File: src/rtl/led_arb_pkg.sv
// led_arbiter shared constants.
// State encoding and OWNER codes.
package led_arb_pkg;

    localparam logic [1:0] IDLE   = 2'b00;
    localparam logic [1:0] GRANT1 = 2'b01;
    localparam logic [1:0] GRANT2 = 2'b10;
    localparam logic [1:0] GAP    = 2'b11;

    localparam logic [1:0] OWN_NONE = 2'b00;
    localparam logic [1:0] OWN_B1   = 2'b01;
    localparam logic [1:0] OWN_B2   = 2'b10;

endpackage

File: src/rtl/button_debounce.sv
// Active-low button synchroniser and debouncer.
// Emits a one-cycle PRESS_EVT on each accepted press.
module button_debounce
    import led_arb_pkg::*;
#(
    parameter logic [14:0] DEB_MAX = 15'd24000
) (
    input  logic CLK,
    input  logic RST_N,
    input  logic BUT_N,
    output logic PRESSED,
    output logic PRESS_EVT
);

    localparam int CW = $clog2(int'(DEB_MAX) + 1);

    logic          s1_q, s2_q;
    logic          stable_q, stable_d;
    logic [CW-1:0] cnt_q, cnt_d, cnt_inc;
    logic          differ, hit;

    // Count consecutive disagreeing cycles; accept on DEB_MAX.
    always_comb begin
        cnt_inc  = cnt_q + CW'(1);
        differ   = (s2_q != stable_q);
        hit      = differ && (cnt_inc == CW'(DEB_MAX));
        cnt_d    = '0;
        stable_d = stable_q;
        if (differ) begin
            if (hit) begin
                stable_d = s2_q;
            end else begin
                cnt_d = cnt_inc;
            end
        end
    end

    // Two-flop synchroniser, stable level and counter.
    always_ff @(posedge CLK or negedge RST_N) begin
        if (!RST_N) begin
            s1_q     <= 1'b1;
            s2_q     <= 1'b1;
            stable_q <= 1'b1;
            cnt_q    <= '0;
        end else begin
            s1_q     <= BUT_N;
            s2_q     <= s1_q;
            stable_q <= stable_d;
            cnt_q    <= cnt_d;
        end
    end

    assign PRESSED   = ~stable_q;
    assign PRESS_EVT = hit & ~s2_q;

endmodule

File: src/rtl/led_arbiter.sv
// Round-robin owner of the two user LEDs.
// Debounced presses queue requests; grants hold, then gap.
module led_arbiter
    import led_arb_pkg::*;
#(
    parameter logic [14:0] DEB_MAX     = 15'd24000,
    parameter logic [23:0] HOLD_CYCLES = 24'd10000000,
    // 20 bits so the one-million default fits
    parameter logic [19:0] GAP_CYCLES  = 20'd1000000
) (
    input  logic       CLK,
    input  logic       RST_N,
    input  logic       BUT1,
    input  logic       BUT2,
    output logic       LED1,
    output logic       LED2,
    output logic [1:0] OWNER,
    output logic [1:0] PEND
);

    localparam int HW = (HOLD_CYCLES > 1) ?
                        $clog2(int'(HOLD_CYCLES)) : 1;
    localparam int GW = (GAP_CYCLES > 1) ?
                        $clog2(int'(GAP_CYCLES)) : 1;

    if (GAP_CYCLES == 0) begin : g_bad_gap
        $error("GAP_CYCLES must be at least 1");
    end
    if (HOLD_CYCLES == 0) begin : g_bad_hold
        $error("HOLD_CYCLES must be at least 1");
    end

    logic          evt1, evt2;
    logic [1:0]    state_q, state_d;
    logic [1:0]    pend_q, pend_d;
    logic [HW-1:0] hold_q, hold_d;
    logic [GW-1:0] gap_q, gap_d;
    logic          last2_q, last2_d;
    logic          idle, g1, g2;

    button_debounce #(.DEB_MAX(DEB_MAX)) u_deb1 (
        .CLK       (CLK),
        .RST_N     (RST_N),
        .BUT_N     (BUT1),
        .PRESSED   (),
        .PRESS_EVT (evt1)
    );

    button_debounce #(.DEB_MAX(DEB_MAX)) u_deb2 (
        .CLK       (CLK),
        .RST_N     (RST_N),
        .BUT_N     (BUT2),
        .PRESSED   (),
        .PRESS_EVT (evt2)
    );

    // Grant choice, state/counter sequencing and pending update.
    always_comb begin
        idle    = (state_q == IDLE);
        g1      = idle & pend_q[0] & (~pend_q[1] | last2_q);
        g2      = idle & pend_q[1] & (~pend_q[0] | ~last2_q);
        state_d = state_q;
        hold_d  = hold_q;
        gap_d   = gap_q;
        last2_d = last2_q;
        unique case (state_q)
            IDLE: begin
                if (g1) begin
                    state_d = GRANT1;
                    last2_d = 1'b0;
                    hold_d  = HW'(HOLD_CYCLES - 24'd1);
                end else if (g2) begin
                    state_d = GRANT2;
                    last2_d = 1'b1;
                    hold_d  = HW'(HOLD_CYCLES - 24'd1);
                end
            end
            GRANT1, GRANT2: begin
                if (hold_q == '0) begin
                    state_d = GAP;
                    gap_d   = GW'(GAP_CYCLES - 20'd1);
                end else begin
                    hold_d = hold_q - HW'(1);
                end
            end
            GAP: begin
                if (gap_q == '0) begin
                    state_d = IDLE;
                end else begin
                    gap_d = gap_q - GW'(1);
                end
            end
            default: state_d = IDLE;
        endcase
        // the owner's own re-press during its grant is dropped
        pend_d[0] = (pend_q[0] & ~g1) |
                    (evt1 & (state_q != GRANT1));
        pend_d[1] = (pend_q[1] & ~g2) |
                    (evt2 & (state_q != GRANT2));
    end

    // Arbiter registers; BUT1 wins the first tie after reset.
    always_ff @(posedge CLK or negedge RST_N) begin
        if (!RST_N) begin
            state_q <= IDLE;
            pend_q  <= 2'b00;
            hold_q  <= '0;
            gap_q   <= '0;
            last2_q <= 1'b1;
        end else begin
            state_q <= state_d;
            pend_q  <= pend_d;
            hold_q  <= hold_d;
            gap_q   <= gap_d;
            last2_q <= last2_d;
        end
    end

    assign LED1  = (state_q == GRANT1);
    assign LED2  = (state_q == GRANT2);
    assign OWNER = LED1 ? OWN_B1 : (LED2 ? OWN_B2 : OWN_NONE);
    assign PEND  = pend_q;

endmodule

File: config.mk
export PLATFORM = ihp-sg13g2
export DESIGN_NAME = led_arbiter
export DESIGN_NICKNAME = d
export VERILOG_FILES = /design/src/rtl/led_arb_pkg.sv /design/src/rtl/button_debounce.sv /design/src/rtl/led_arbiter.sv
export SDC_FILE = /design/constraint.sdc
export NUM_CORES = 1
export LEC_CHECK = 0
export BUFFER_PORTS_ARGS = -buffer_cell sg13g2_buf_4
export CORE_ASPECT_RATIO = 1.25
export CORE_MARGIN = 24
export CORE_UTILIZATION = 60
export CTS_BUF_LIST = sg13g2_buf_4
export DETAILED_ROUTE_END_ITERATION = 6
export GPL_TIMING_DRIVEN = 0
export PLACE_DENSITY = 0.88
export RECOVER_POWER = 25
export SLEW_MARGIN = 15
export SYNTH_ARGS = -nofsm -noshare
export SYNTH_HDL_FRONTEND = slang
export SYNTH_SLANG_ARGS = --single-unit
File: constraint.sdc
create_clock -name CLK -period 3.7 [get_ports CLK]
set_clock_uncertainty 0.05 [all_clocks]
set_input_delay 0.74 -clock CLK [delete_from_list [all_inputs] [get_ports CLK]]
set_output_delay 0.74 -clock CLK [all_outputs]
set_load 0.005 [all_outputs]
======== After elaboration in Yosys (flattened, before gate mapping) ========
Index checks and enable logic that the tools add are counted.
storage, ports and cells
  input port bits ......................... 4
  register bits after elaboration ......... 85
  logic and storage cells ................. 87
  output and inout port bits .............. 6
cells by class
  add/subtract/negate cells ............... 4
  muxes and demuxes ....................... 20
  bitwise gates (word level) .............. 21
  reduce and logical (&&, ||, !) cells .... 15
  eq/ne operators ......................... 14
operators with widths
  operator                                             number
  two-way mux 24 bit                                   3
  two-way mux 15 bit                                   4
  case mux 24 bit (2 select lines)                     1
  two-way mux 20 bit                                   2
  case mux 20 bit (2 select lines)                     1
  adder 15 x 1 -> 15 bit, second input constant        2
  equality test 15 bit, second input constant          2
  logical NOT 24 bit                                   1
  subtractor 24 x 1 -> 24 bit, second input constant   1
  logical NOT 20 bit                                   1
  subtractor 20 x 1 -> 20 bit, second input constant   1
  two-way mux 2 bit                                    6
  AND 1 bit                                            10
  != test 2 bit, second input constant                 5
  AND reduction 3 bit                                  3
  inverter 1 bit                                       7
  case mux 2 bit (3 select lines)                      1
  AND reduction 2 bit                                  3
  nonzero test 2 bit                                   3
  equality test 2 bit, second input constant           2
  OR 1 bit                                             4
  != test 3 x 1 -> 1 bit, second input constant        1
  equality test 2 x 1 -> 1 bit, second input constant  1
  logical AND 1 bit                                    2
  5 further kinds                                      7

======== Logic depth before layout (Yosys ltp) ========
Gate-level depths: netlist of the first run.
  depth in word-level cells ............... 6
  gate-level depth with buffers ........... 9

======== Modules after synthesis ========
Synthesis of the first run repeated with hierarchy kept, for this count alone.
unflattened totals
  cell total of the unflattened synthesis .. 496
  area total of the unflattened synthesis .. 8,216.9 µm²
by module, submodules not included
  module           times used  cells an instance  area each (µm²)  seq. area each (µm²)
  led_arbiter      1           320                5,045.3          2,400.5
  button_debounce  2           88                 1,585.8          881.8

======== Worst setup path after synthesis of the first run ========
Ideal clock, no wire load.
  kind .................................... flip-flop to flip-flop
  start point ............................. register hold_q[0]
  end point ............................... register gap_q[17]
  clock period less this slack ............ 1.351 ns
  setup slack ............................. 2.349 ns
  cell stages (with the launch flop) ...... 9
  data arrival time ....................... 1.163 ns
  setup time .............................. 0.138 ns
  cells stage by stage .................... dfrbpq_1 buf_8 or4_1 buf_4 nor3_2 nand4_1 and2_1 buf_4 a221oi_1
between the ends
  word-level cells in the longest chain between the ends .. 3
ends and longest elaborated chain
  element                        line                RTL
  from (decl)                    led_arbiter.sv:36   logic [HW-1:0] hold_q, hold_d;
  from (signal assigned)         led_arbiter.sv:113  hold_q <= hold_d;
  logical NOT 24 bit             led_arbiter.sv:79   if (hold_q == '0) begin
  != test 2 bit (no line)        n/a
  AND reduction 3 bit (no line)  n/a
  to (signal assigned)           led_arbiter.sv:114  gap_q <= gap_d;
  to (decl)                      led_arbiter.sv:37   logic [GW-1:0] gap_q, gap_d;
Every way passes these cells.
A chain may end at the register's enable or synchronous reset.

======== Final worst setup path of the first run ========
  start point ............................. register state_q[1]
  end point ............................... output OWNER[1]
between the ends
  word-level cells in the longest chain between the ends .. 3
  elaborated cells on any way between the ends .. 4
  classes of those cells .................. 2 x eq/ne; 2 x mux
ends and longest elaborated chain
  element                 line                RTL
  from (decl)             led_arbiter.sv:34   logic [1:0] state_q, state_d;
  from (signal assigned)  led_arbiter.sv:111  state_q <= state_d;
  equality test 2 bit     led_arbiter.sv:120  assign LED2 = (state_q == GRANT2);
  two-way mux 2 bit       led_arbiter.sv:121  assign OWNER = LED1 ? OWN_B1 : (LED2 ? OWN_B2 : OWN_NONE);
  two-way mux 2 bit *     led_arbiter.sv:121
  to (decl)               led_arbiter.sv:17   output logic [1:0] OWNER,
Mark *: on every way between the ends. The rest lies on a longest branch, timed or not.

==> results of run 1 <==
## path summary, 6_finish.rpt
| kind | startpoint | end | slack (ps) | cells past startpoint |
|---|---|---|---|---|
| min in group asynchronous | RST_N | u_deb2.cnt_q[12] | 880 | 2 |
| setup reg to reg | state_q[1] | gap_q[9] | 1810 | 11 |
| hold reg to reg | u_deb1.s1_q | u_deb1.s2_q | 160 | 0 |
| max in group asynchronous | RST_N | gap_q[15] | 2150 | 4 |
| hold / removal | u_deb1.s1_q | u_deb1.s2_q | 160 | 0 |
| setup / recovery | state_q[1] | OWNER[1] | 1680 | 5 |
## routing by layer
metal	global-route usage, %	vias to the layer above	part of all wire (%)
Metal3	9.075	183	37
Metal4	0.6769	2	8.0
Metal1	-	1963	-
Metal2	19.74	1801	55
Metal5	0	-	0.022
## synthesized netlist by cell type
master / instances
a22oi_1: 12
xor2_1: 8
xnor2_1: 25
and3_2: 1
nand2_2: 1
nor4_2: 3
and4_1: 5
buf_4: 5
nor3_1: 29
or4_1: 4
nand3_1: 33
inv_1: 32
dfrbpq_1: 85
buf_8: 4
nor4_1: 11
nand4_1: 16
nor2_1: 52
nand3b_1: 4
or2_1: 10
o21ai_1: 41
or3_1: 1
a21o_1: 10
buf_2: 8
and2_1: 9
mux2_1: 8
a21oi_1: 18
nor2b_1: 11
nand2b_1: 10
a221oi_1: 4
nand2_1: 29
nor3_2: 2
and3_1: 4
buf_1: 21
## layout make-up
| class | instances | area share [%] |
|---|---|---|
| multi-input cells | 361 | 40.43 |
| flip-flops and latches | 85 | 46.14 |
| repair buffers | 38 | 3.780 |
| inverters | 32 | 1.930 |
| clock inverters | 11 | 0.6634 |
| plain buffers | 38 | 4.322 |
| clock buffers | 17 | 2.734 |
## critical path, cell delays in order (launching register included)
cell and delay, ps:
dfrbpq_1 180, buf_1 70, buf_1 160, nor2b_1 310
buf_1 140, buf_4 90
## logic make-up after synthesis
kind of cell | share of synthesized area (%)
XOR/XNOR | 5.717
AO/OA/AOI/OAI | 10.15
flip-flops | 49.70
AND/OR/NAND/NOR | 25.94
buffers and inverters | 6.757
multiplexers | 1.732
## stage by stage
stage               util [%]  std cells  power [W]
global route           66.50        582   0.001706
detailed placement     64.25        554   0.001292
finish                 66.50        582   0.001662
CTS                    66.51        582   0.001671
global placement       62.70        525   0.001287
floorplan                  -        516   0.001272
## where the power goes
part           internal (W)  switching (W)  total [W]
Clock              0.000177       0.000211   0.000388
Combinational    0.00000807      0.0000183  0.0000265
Sequential          0.00124     0.00000415    0.00125
## sequential cells by signal (all words and copies together) (netlist names)
signal,flops
PEND,2
gap_q,20
hold_q,24
last2_q,1
state_q,2
u_deb1.cnt_q,15
u_deb1.s1_q,1
u_deb1.s2_q,1
u_deb1.stable_q,1
u_deb2.cnt_q,15
u_deb2.s1_q,1
u_deb2.s2_q,1
u_deb2.stable_q,1
==> results.json, run 1 <==
{
  "rsz0062_at_grt": "false",
  "setup_ws_ps": 1684,
  "regArea_um2": 4164,
  "setup_violations": 0,
  "grtUsageTotal_pct": 7.058,
  "num_vias": 3949,
  "violations": "fanout limit",
  "fin_setup_tns_ps": 0,
  "fin_crit_sh_pct": 54.48,
  "synth_cell_types": 33,
  "grt_pass1_wl_mm": 23.32,
  "synth_top_area_share_pct": 49.70,
  "area_growth_pct": 7.709,
  "yosysTopAreaCell": "dfrbpq_1",
  "path_max_fanout": 8,
  "clock_latency_ps": 290,
  "pin_count": 10,
  "synth_area_um2": 8379,
  "p_leak_nw": 338.7,
  "num-fill-cells": 633,
  "multi_input_area_um2": 3649,
  "grt_max_degree": 17,
  "crit_type": "reg2out",
  "ys_seq_area_share_pct": 49.70,
  "antenna_found_initial": 0,
  "wirelength_metal2_mm": 7.661,
  "synthTopCellsByArea": "dfrbpq_1 (50%), nor2_1 (4.5%), o21ai_1 (4.4%)",
  "pre_cts_slack_ps": 1838,
  "endpoint_kind": "output port",
  "place_congestion": 0.4572,
  "powerDensity_nw_per_um2": 184.2,
  "place_hpwl_mm": 10.30,
  "cts_hold_buffers": 0,
  "cts_buffers": 17,
  "dpl-instance-area_um2": 8720,
  "io_buffers": 9,
  "irDropWorstVdd_mv": 1.763,
  "insertedDiodeCount": 0,
  "cts_tree": "built",
  "grt_pass1_vias": 3817,
  "required_ps": 2910,
  "stdcell_area_um2": 9025,
  "root_buffer": "buf_4",
  "die_w_um": 153.7,
  "hold_class": "reg2reg",
  "hold-worst-slack_ps": 156.9,
  "dieArea_um2": 27680,
  "drt_iter0_drc": 341,
  "slew_viol_final": 0,
  "cp.arrival_ps": 1230,
  "setup.worst_path.start_class": "flip-flop",
  "dr.pass1.iters": 5,
  "cap_violations": 0,
  "slew_headroom_pct": 86.39,
  "coreArea_um2": 13570,
  "routed_wl_mm": 13.82,
  "grt_overflow": 0,
  "drv_fanout": 1,
  "synth_cells": 516,
  "cts_setup_buffers": 0,
  "drive_gt1_share_pct": 7.904,
  "routed_via_density": 6.785,
  "tightest_slew_ps": 341.3,
  "die_y_um": 180.1,
  "ys_warn_count": 1,
  "wl_metal3_mm": 5.049,
  "min_period_ps": 2016,
  "mostFrequentLayoutCell": "dfrbpq_1",
  "post_drt_wl_per_cell_um": 23.75,
  "mappedNetlistNets": 520,
  "max_freq_ghz": 0.4961,
  "hold_viol": 0,
  "layout_common_cells": "dfrbpq_1 (85), nor2_1 (52), buf_1 (51), inv_1 (43), o21ai_1 (41)",
  "placementRows": 34,
  "nets": 577,
  "dr_wl_metal4_mm": 1.109,
  "status": "complete, but fails checks",
  "ys_ff_latch": 85,
  "synth_area_per_cell_um2": 16.24,
  "cts.path.max_buffers": 2,
  "cts.sinks": 85,
  "h-tree-depth": 4,
  "tap_cells": 0,
  "drc": 0,
  "cts_resized": 0,
  "detail-route-antenna-nets": 0,
  "clkTransAtPathRegs_ps": 50,
  "initial_core_util_pct": 61.74
}
No activity file was read; power rests on OpenSTA's default activity.
==> inputs of run 2 (changes only) <==
--- a/config.mk
+++ b/config.mk
@@ -8,11 +8,11 @@
 export BUFFER_PORTS_ARGS = -buffer_cell sg13g2_buf_4
 export CORE_ASPECT_RATIO = 1.25
 export CORE_MARGIN = 24
-export CORE_UTILIZATION = 60
+export CORE_UTILIZATION = 57
 export CTS_BUF_LIST = sg13g2_buf_4
 export DETAILED_ROUTE_END_ITERATION = 6
 export GPL_TIMING_DRIVEN = 0
-export PLACE_DENSITY = 0.88
+export PLACE_DENSITY = 0.87
 export RECOVER_POWER = 25
 export SLEW_MARGIN = 15
 export SYNTH_ARGS = -nofsm -noshare
==> constraint.sdc (replaced) <==
create_clock -name CLK -period 1.75 [get_ports CLK]
set_clock_uncertainty 0.05 [all_clocks]
set_input_delay 0.35 -clock CLK [delete_from_list [all_inputs] [get_ports CLK]]
set_output_delay 0.35 -clock CLK [all_outputs]
set_load 0.005 [all_outputs]
==> run 2 against run 1 <==
The flow still finishes with violations (fanout limit). Via count increased by 1.6%. Design area increased by 1.2%. Power increased by 110%. Sequential power increased by 110%. Sequential cell count unchanged. Clock power increased by 110%. First-iteration DRC count decreased by 6.5%. Critical path type is now reg2reg. Wire length increased by 2.8%. Die area increased by 3.7%. Non-clock buffer count increased by 9. Combinational power increased by 110%. Critical endpoint is now gap_q[9].
==> results.json, run 2 (same netlist as run 1, synthesis figures left out) <==
{
  "status": "complete, but fails checks",
  "violations": "fanout limit",
  "stdcell_area_um2": 9136,
  "wirelength_metal2_mm": 8.031,
  "max_freq_ghz": 0.6046,
  "io_buffers": 9,
  "antenna_found_initial": 0,
  "regMostFlops": "hold_q",
  "slew_headroom_pct": 86.58,
  "cap_violations": 0,
  "tightest_slew_ps": 336.5,
  "nets": 586,
  "grt_overflow": 0,
  "fin_setup_tns_ps": 0,
  "hold_class": "reg2reg",
  "post-route-util_pct": 63.94,
  "irDropWorstVdd_mv": 5.340,
  "layout_common_cells": "dfrbpq_1 (85), buf_1 (55), nor2_1 (52), inv_1 (43), o21ai_1 (41)",
  "largest_reg_flops": 24,
  "dpl-instance-area_um2": 8720,
  "pwr-share-seq_pct": 75.0,
  "post_drt_wl_per_cell_um": 24.05,
  "dr_wl_metal4_um": 962,
  "grt_pass1_wl_mm": 23.34,
  "drt_iter0_drc": 319,
  "largestRegisters": "hold_q (24), gap_q (20)",
  "clock_latency_ps": 290,
  "cts.sinks": 85,
  "power_frac_comb_pct": 1.6,
  "clkTransAtPathRegs_ps": 50,
  "setup.worst_path.start_class": "flip-flop",
  "num_vias": 4014,
  "coreArea_um2": 14290,
  "p_leak_nw": 372.0,
  "hold_viol": 0,
  "die_w_um": 156.4,
  "routed_wl_mm": 14.21,
  "placed_cells": 554,
  "detail-route-antenna-nets": 0,
  "powerDensity_nw_per_um2": 384.9,
  "dieArea_um2": 28720,
  "p_clk_share_pct": 23.4,
  "grt_max_degree": 17,
  "grtUsageTotal_pct": 6.916,
  "pin_count": 10,
  "grt_pass1_vias": 3781,
  "slew_viol_final": 0,
  "final_cells": 591,
  "area_growth_pct": 9.030,
  "p_int_w": 0.003020,
  "path_max_fanout": 8,
  "insertedDiodeCount": 0,
  "hold-worst-slack_ps": 148.4,
  "endpoint_kind": "flip-flop",
  "cp.arrival_ps": 1770,
  "root_buffer": "buf_4",
  "switching_share_pct": 14.10,
  "min_period_ps": 1654,
  "cts.path.max_buffers": 2,
  "required_ps": 1870,
  "drv_fanout": 1,
  "place_hpwl_mm": 10.28,
  "initial_core_util_pct": 58.64,
  "wl_metal3_mm": 5.176,
  "h-tree-depth": 4,
  "drc": 0,
  "mostFrequentLayoutCell": "dfrbpq_1",
  "fin_crit_sh_pct": 94.52,
  "drive_gt1_share_pct": 9.475,
  "dr.pass1.iters": 4,
  "die_y_um": 183.6,
  "crit_type": "reg2reg",
  "setup_violations": 0,
  "placementRows": 35,
  "cts_tree": "built",
  "netSwitchingPower_w": 0.0004956,
  "cts_buffers": 17,
  "routed_via_density": 6.792,
  "place_congestion": 0.4688,
  "tap_cells": 0
}
[run 2: cell count changes in the layout (fill, tap and decap cells not counted), sizes merged]
cell  change
buf       +9
[run 2: layer usage]
layer	vias to the layer above	global-route usage (%)	share of wire [%]
Metal4	5	0.09497	6.8
Metal1	1988	-	-
Metal2	1836	20.07	57
Metal5	-	0	0.30
Metal3	185	8.747	36
[run 2: path summary, 6_finish.rpt]
| path | startpoint | end | slack [ps] | cells past startpoint |
|---|---|---|---|---|
| setup / recovery | hold_q[1] | gap_q[9] | 100 | 9 |
| setup reg to reg | hold_q[1] | gap_q[9] | 100 | 9 |
| hold / removal | u_deb2.s1_q | u_deb2.s2_q | 150 | 0 |
| hold reg to reg | u_deb2.s1_q | u_deb2.s2_q | 150 | 0 |
| max in group asynchronous | RST_N | hold_q[11] | 530 | 4 |
| min in group asynchronous | RST_N | hold_q[9] | 540 | 2 |
[run 2: worst max-delay path, cell delays in order (launching register included)]
cell and delay (ps):
dfrbpq_1 200, buf_8 90, or4_1 210, buf_4 90
nor3_2 210, nand4_1 210, buf_4 130, buf_1 150
o21ai_1 80, mux2_1 130
[run 2: final cells by class]
type	count	area (um2)
Clock buffer	17	246.8
Clock inverter	11	59.88
Multi-Input combinational cell	361	3685
Timing Repair Buffer	47	413.7
Inverter	32	174.2
Buffer	38	391.9
Sequential cell	85	4164
Fill cell	709	5153
[run 2: power groups by stage]
| stage | clock network, W | logic, W | registers, W |
|---|---|---|---|
| floorplan | 0 | 0.0000160 | 0.00267 |
| detailed placement | 0 | 0.0000570 | 0.00267 |
| global placement | 0 | 0.0000459 | 0.00267 |
| global route | 0.000903 | 0.0000630 | 0.00264 |
| finish | 0.000822 | 0.0000562 | 0.00264 |
| CTS | 0.000830 | 0.0000577 | 0.00264 |
[run 2: timing repair]
item / in CTS / in global routing
gates resized for setup: 2 / 7
hold endpoints to repair: 0 / 0
setup buffers: 2 / 7
hold buffers: 0 / 0
pin swaps: 3 / 4
endpoints found under the setup margin: 12 / 25
[run 2: per-stage QoR]
| stage | total power (W) | worst slack [ps] |
|---|---|---|
| after floorplan | 0.002690 | 399.1 |
| after global placement | 0.002720 | 247.9 |
| after detailed placement | 0.002731 | -133.4 |
| after CTS | 0.003526 | 3.244 |
| after global routing | 0.003601 | -12.61 |
| final | 0.003516 | 95.92 |
==> inputs of run 3 (changes only) <==
--- a/config.mk
+++ b/config.mk
@@ -6,12 +6,15 @@
 export NUM_CORES = 1
 export LEC_CHECK = 0
 export BUFFER_PORTS_ARGS = -buffer_cell sg13g2_buf_4
+export CELL_PAD_IN_SITES_DETAIL_PLACEMENT = 0
+export CELL_PAD_IN_SITES_GLOBAL_PLACEMENT = 1
 export CORE_ASPECT_RATIO = 1.25
 export CORE_MARGIN = 24
-export CORE_UTILIZATION = 57
+export CORE_UTILIZATION = 46
 export CTS_BUF_LIST = sg13g2_buf_4
 export DETAILED_ROUTE_END_ITERATION = 6
 export GPL_TIMING_DRIVEN = 0
+export HOLD_SLACK_MARGIN = 0.02
 export PLACE_DENSITY = 0.87
 export RECOVER_POWER = 25
 export SLEW_MARGIN = 15
==> run 3 against run 2 <==
The flow still finishes with violations (fanout limit). Power grew 0.12%. Clock-buffer cell count did not move. Via count down 4.5%. Non-clock buffer count rose by 1. Critical path depth up 2. Hold slack worse by 0.64 ps. Global-route usage decreased by 1.1 points. Register-to-register slack about the same.
==> results.json, run 3 (same netlist as run 1, synthesis figures left out) <==
{
  "status": "complete, but fails checks",
  "violations": "fanout limit",
  "cap_violations": 0,
  "pwr-share-seq_pct": 74.9,
  "cts_tree": "built",
  "cts.path.max_buffers": 2,
  "setup.worst_path.start_class": "flip-flop",
  "cts.sinks": 85,
  "min_path_cells": 0,
  "slew_headroom_pct": 86.41,
  "tap_cells": 0,
  "hold_class": "reg2reg",
  "drive_gt1_share_pct": 9.797,
  "power_frac_comb_pct": 1.6,
  "placementRows": 39,
  "antenna_found_initial": 0,
  "cts_buffers": 17,
  "largestRegisters": "hold_q (24), gap_q (20)",
  "cp.arrival_ps": 1800,
  "root_buffer": "buf_4",
  "h-tree-depth": 4,
  "hold_viol": 0,
  "post_drt_wl_per_cell_um": 23.32,
  "setup_violations": 0,
  "detail-route-antenna-nets": 0,
  "powerDensity_nw_per_um2": 385.1,
  "netSwitchingPower_w": 0.0005006,
  "max_freq_ghz": 0.6012,
  "largest_reg_flops": 24,
  "stdcell_area_um2": 9143,
  "cp.depth": 11,
  "top_layer": "Metal4",
  "crit_family": "buffers and inverters",
  "required_ps": 1880,
  "die_w_um": 168.7,
  "insertedDiodeCount": 0,
  "worst-path-buf-inv": 6,
  "path_max_fanout": 8,
  "crit_path_cell_trace": "buf_2 -> buf_2 -> xnor2_1 -> buf_2 -> buf_2 -> nor3_2 -> nand4_1 -> buf_4 -> buf_2 -> o21ai_1 -> mux2_1",
  "drv_fanout": 1,
  "slowest_delay_ps": 210,
  "worstHoldStart": "u_deb2.s1_q",
  "slowest_stage": "nand4_1",
  "mostFrequentLayoutCell": "dfrbpq_1",
  "die_y_um": 198.9,
  "r2r_setup_slack_ps": 90,
  "io_buffers": 9,
  "wl_metal3_mm": 5.371,
  "crit_type": "reg2reg",
  "dr.pass1.iters": 4,
  "grt_overflow": 0,
  "initial_core_util_pct": 47.18,
  "fin_crit_sh_pct": 95.05,
  "coreArea_um2": 17760,
  "dr_wl_metal4_um": 396,
  "irDropWorstVdd_mv": 4.644,
  "pin_count": 10,
  "pre_cts_slack_ps": -101.1,
  "regMostFlops": "hold_q",
  "crit_path_start": "state_q[1]",
  "clkTransAtPathRegs_ps": 50,
  "area_growth_pct": 9.116,
  "drc": 0,
  "setup_ws_ps": 86.62,
  "clock_latency_ps": 300,
  "grtUsageTotal_pct": 5.838,
  "rr_endpoint": "gap_q[9]",
  "crit_end": "gap_q[9]",
  "nets": 587,
  "reg2reg_depth": 11,
  "place_hpwl_mm": 10.04,
  "r2r-start": "state_q[1]",
  "power_w": 0.003521,
  "hold-worst-slack_ps": 147.7,
  "endpoint_kind": "flip-flop",
  "num_vias": 3832,
  "routed_via_density": 6.473,
  "p_leak_nw": 578.7,
  "grt_pass1_wl_mm": 22.95,
  "cts_hold_buffers": 0,
  "drt_iter0_drc": 224,
  "fin_setup_tns_ps": 0,
  "tightest_slew_ps": 340.7,
  "slew_viol_final": 0,
  "wirelength_metal2_mm": 8.035,
  "switching_share_pct": 14.22,
  "grt_pass1_vias": 3791,
  "dieArea_um2": 33560,
  "routed_wl_mm": 13.80,
  "path_common_cell": "buf_2",
  "grt_max_degree": 17,
  "p_int_w": 0.003019,
  "p_clk_share_pct": 23.5,
  "layout_common_cells": "dfrbpq_1 (85), buf_1 (54), nor2_1 (52), inv_1 (43), o21ai_1 (41)",
  "min_period_ps": 1663,
  "place_congestion": 0.4531,
  "dpl-instance-area_um2": 8713
}
-- run 3: changes by cell type in the layout (fill, tap and decap cells not counted), sizes merged --
cell,before,now
buf,99,100
-- run 3: metal layers --
metal | global-route usage, % | vias up
Metal1 | - | 1984
Metal2 | 16.26 | 1773
Metal3 | 8.034 | 75
Metal4 | 0.02687 | 0
Metal5 | 0 | -
-- run 3: what timing repair did --
item | CTS | global route
setup buffers | 3 | 8
resized for setup | 4 | 7
endpoints found under the setup margin | 19 | 18
pin swaps | 3 | 3
endpoints found under the hold margin | 0 | 0
-- run 3: worst min-delay path by stage --
stage	slack [ps]	end
after floorplan	130	u_deb1.s2_q
after global placement	140	u_deb1.s2_q
after detailed placement	140	u_deb2.s2_q
after CTS	100	u_deb1.s1_q
after global routing	160	u_deb1.s2_q
final	150	u_deb2.s2_q
-- run 3: power by group through the flow --
| stage | Combinational (W) | Clock [W] | Sequential, W |
|---|---|---|---|
| 6_report | 0.0000555 | 0.000827 | 0.00264 |
| 3_3_place_gp | 0.0000468 | 0 | 0.00267 |
| 3_5_place_dp | 0.0000576 | 0 | 0.00267 |
| 4_1_cts | 0.0000579 | 0.000846 | 0.00264 |
| 2_1_floorplan | 0.0000160 | 0 | 0.00267 |
| 5_1_grt | 0.0000628 | 0.000918 | 0.00264 |
-- run 3: worst register-to-register path: cells and delay by family, from the launching register on --
kind / cells / stage delay [ps]
simple gates: 2 / 360
flops: 1 / 180
compound gates: 1 / 60
mux: 1 / 110
buf+inv: 6 / 680
xor+xnor: 1 / 110
-- run 3: metrics by stage --
stage | util, % | cells
3_5_place_dp | 49.06 | 553
4_1_cts | 51.04 | 584
3_3_place_gp | 47.91 | 525
2_1_floorplan | - | 516
6_report | 51.48 | 592
5_1_grt | 51.48 | 592
-- run 3: cell type report --
cell class / instances / area, um2
timing repair buffer: 48 / 424.6
inverter: 32 / 174.2
fill: 1028 / 8618
buffer: 38 / 391.9
multi-input combinational: 361 / 3681
sequential: 85 / 4164
clock buffer: 17 / 246.8
clock inverter: 11 / 59.88
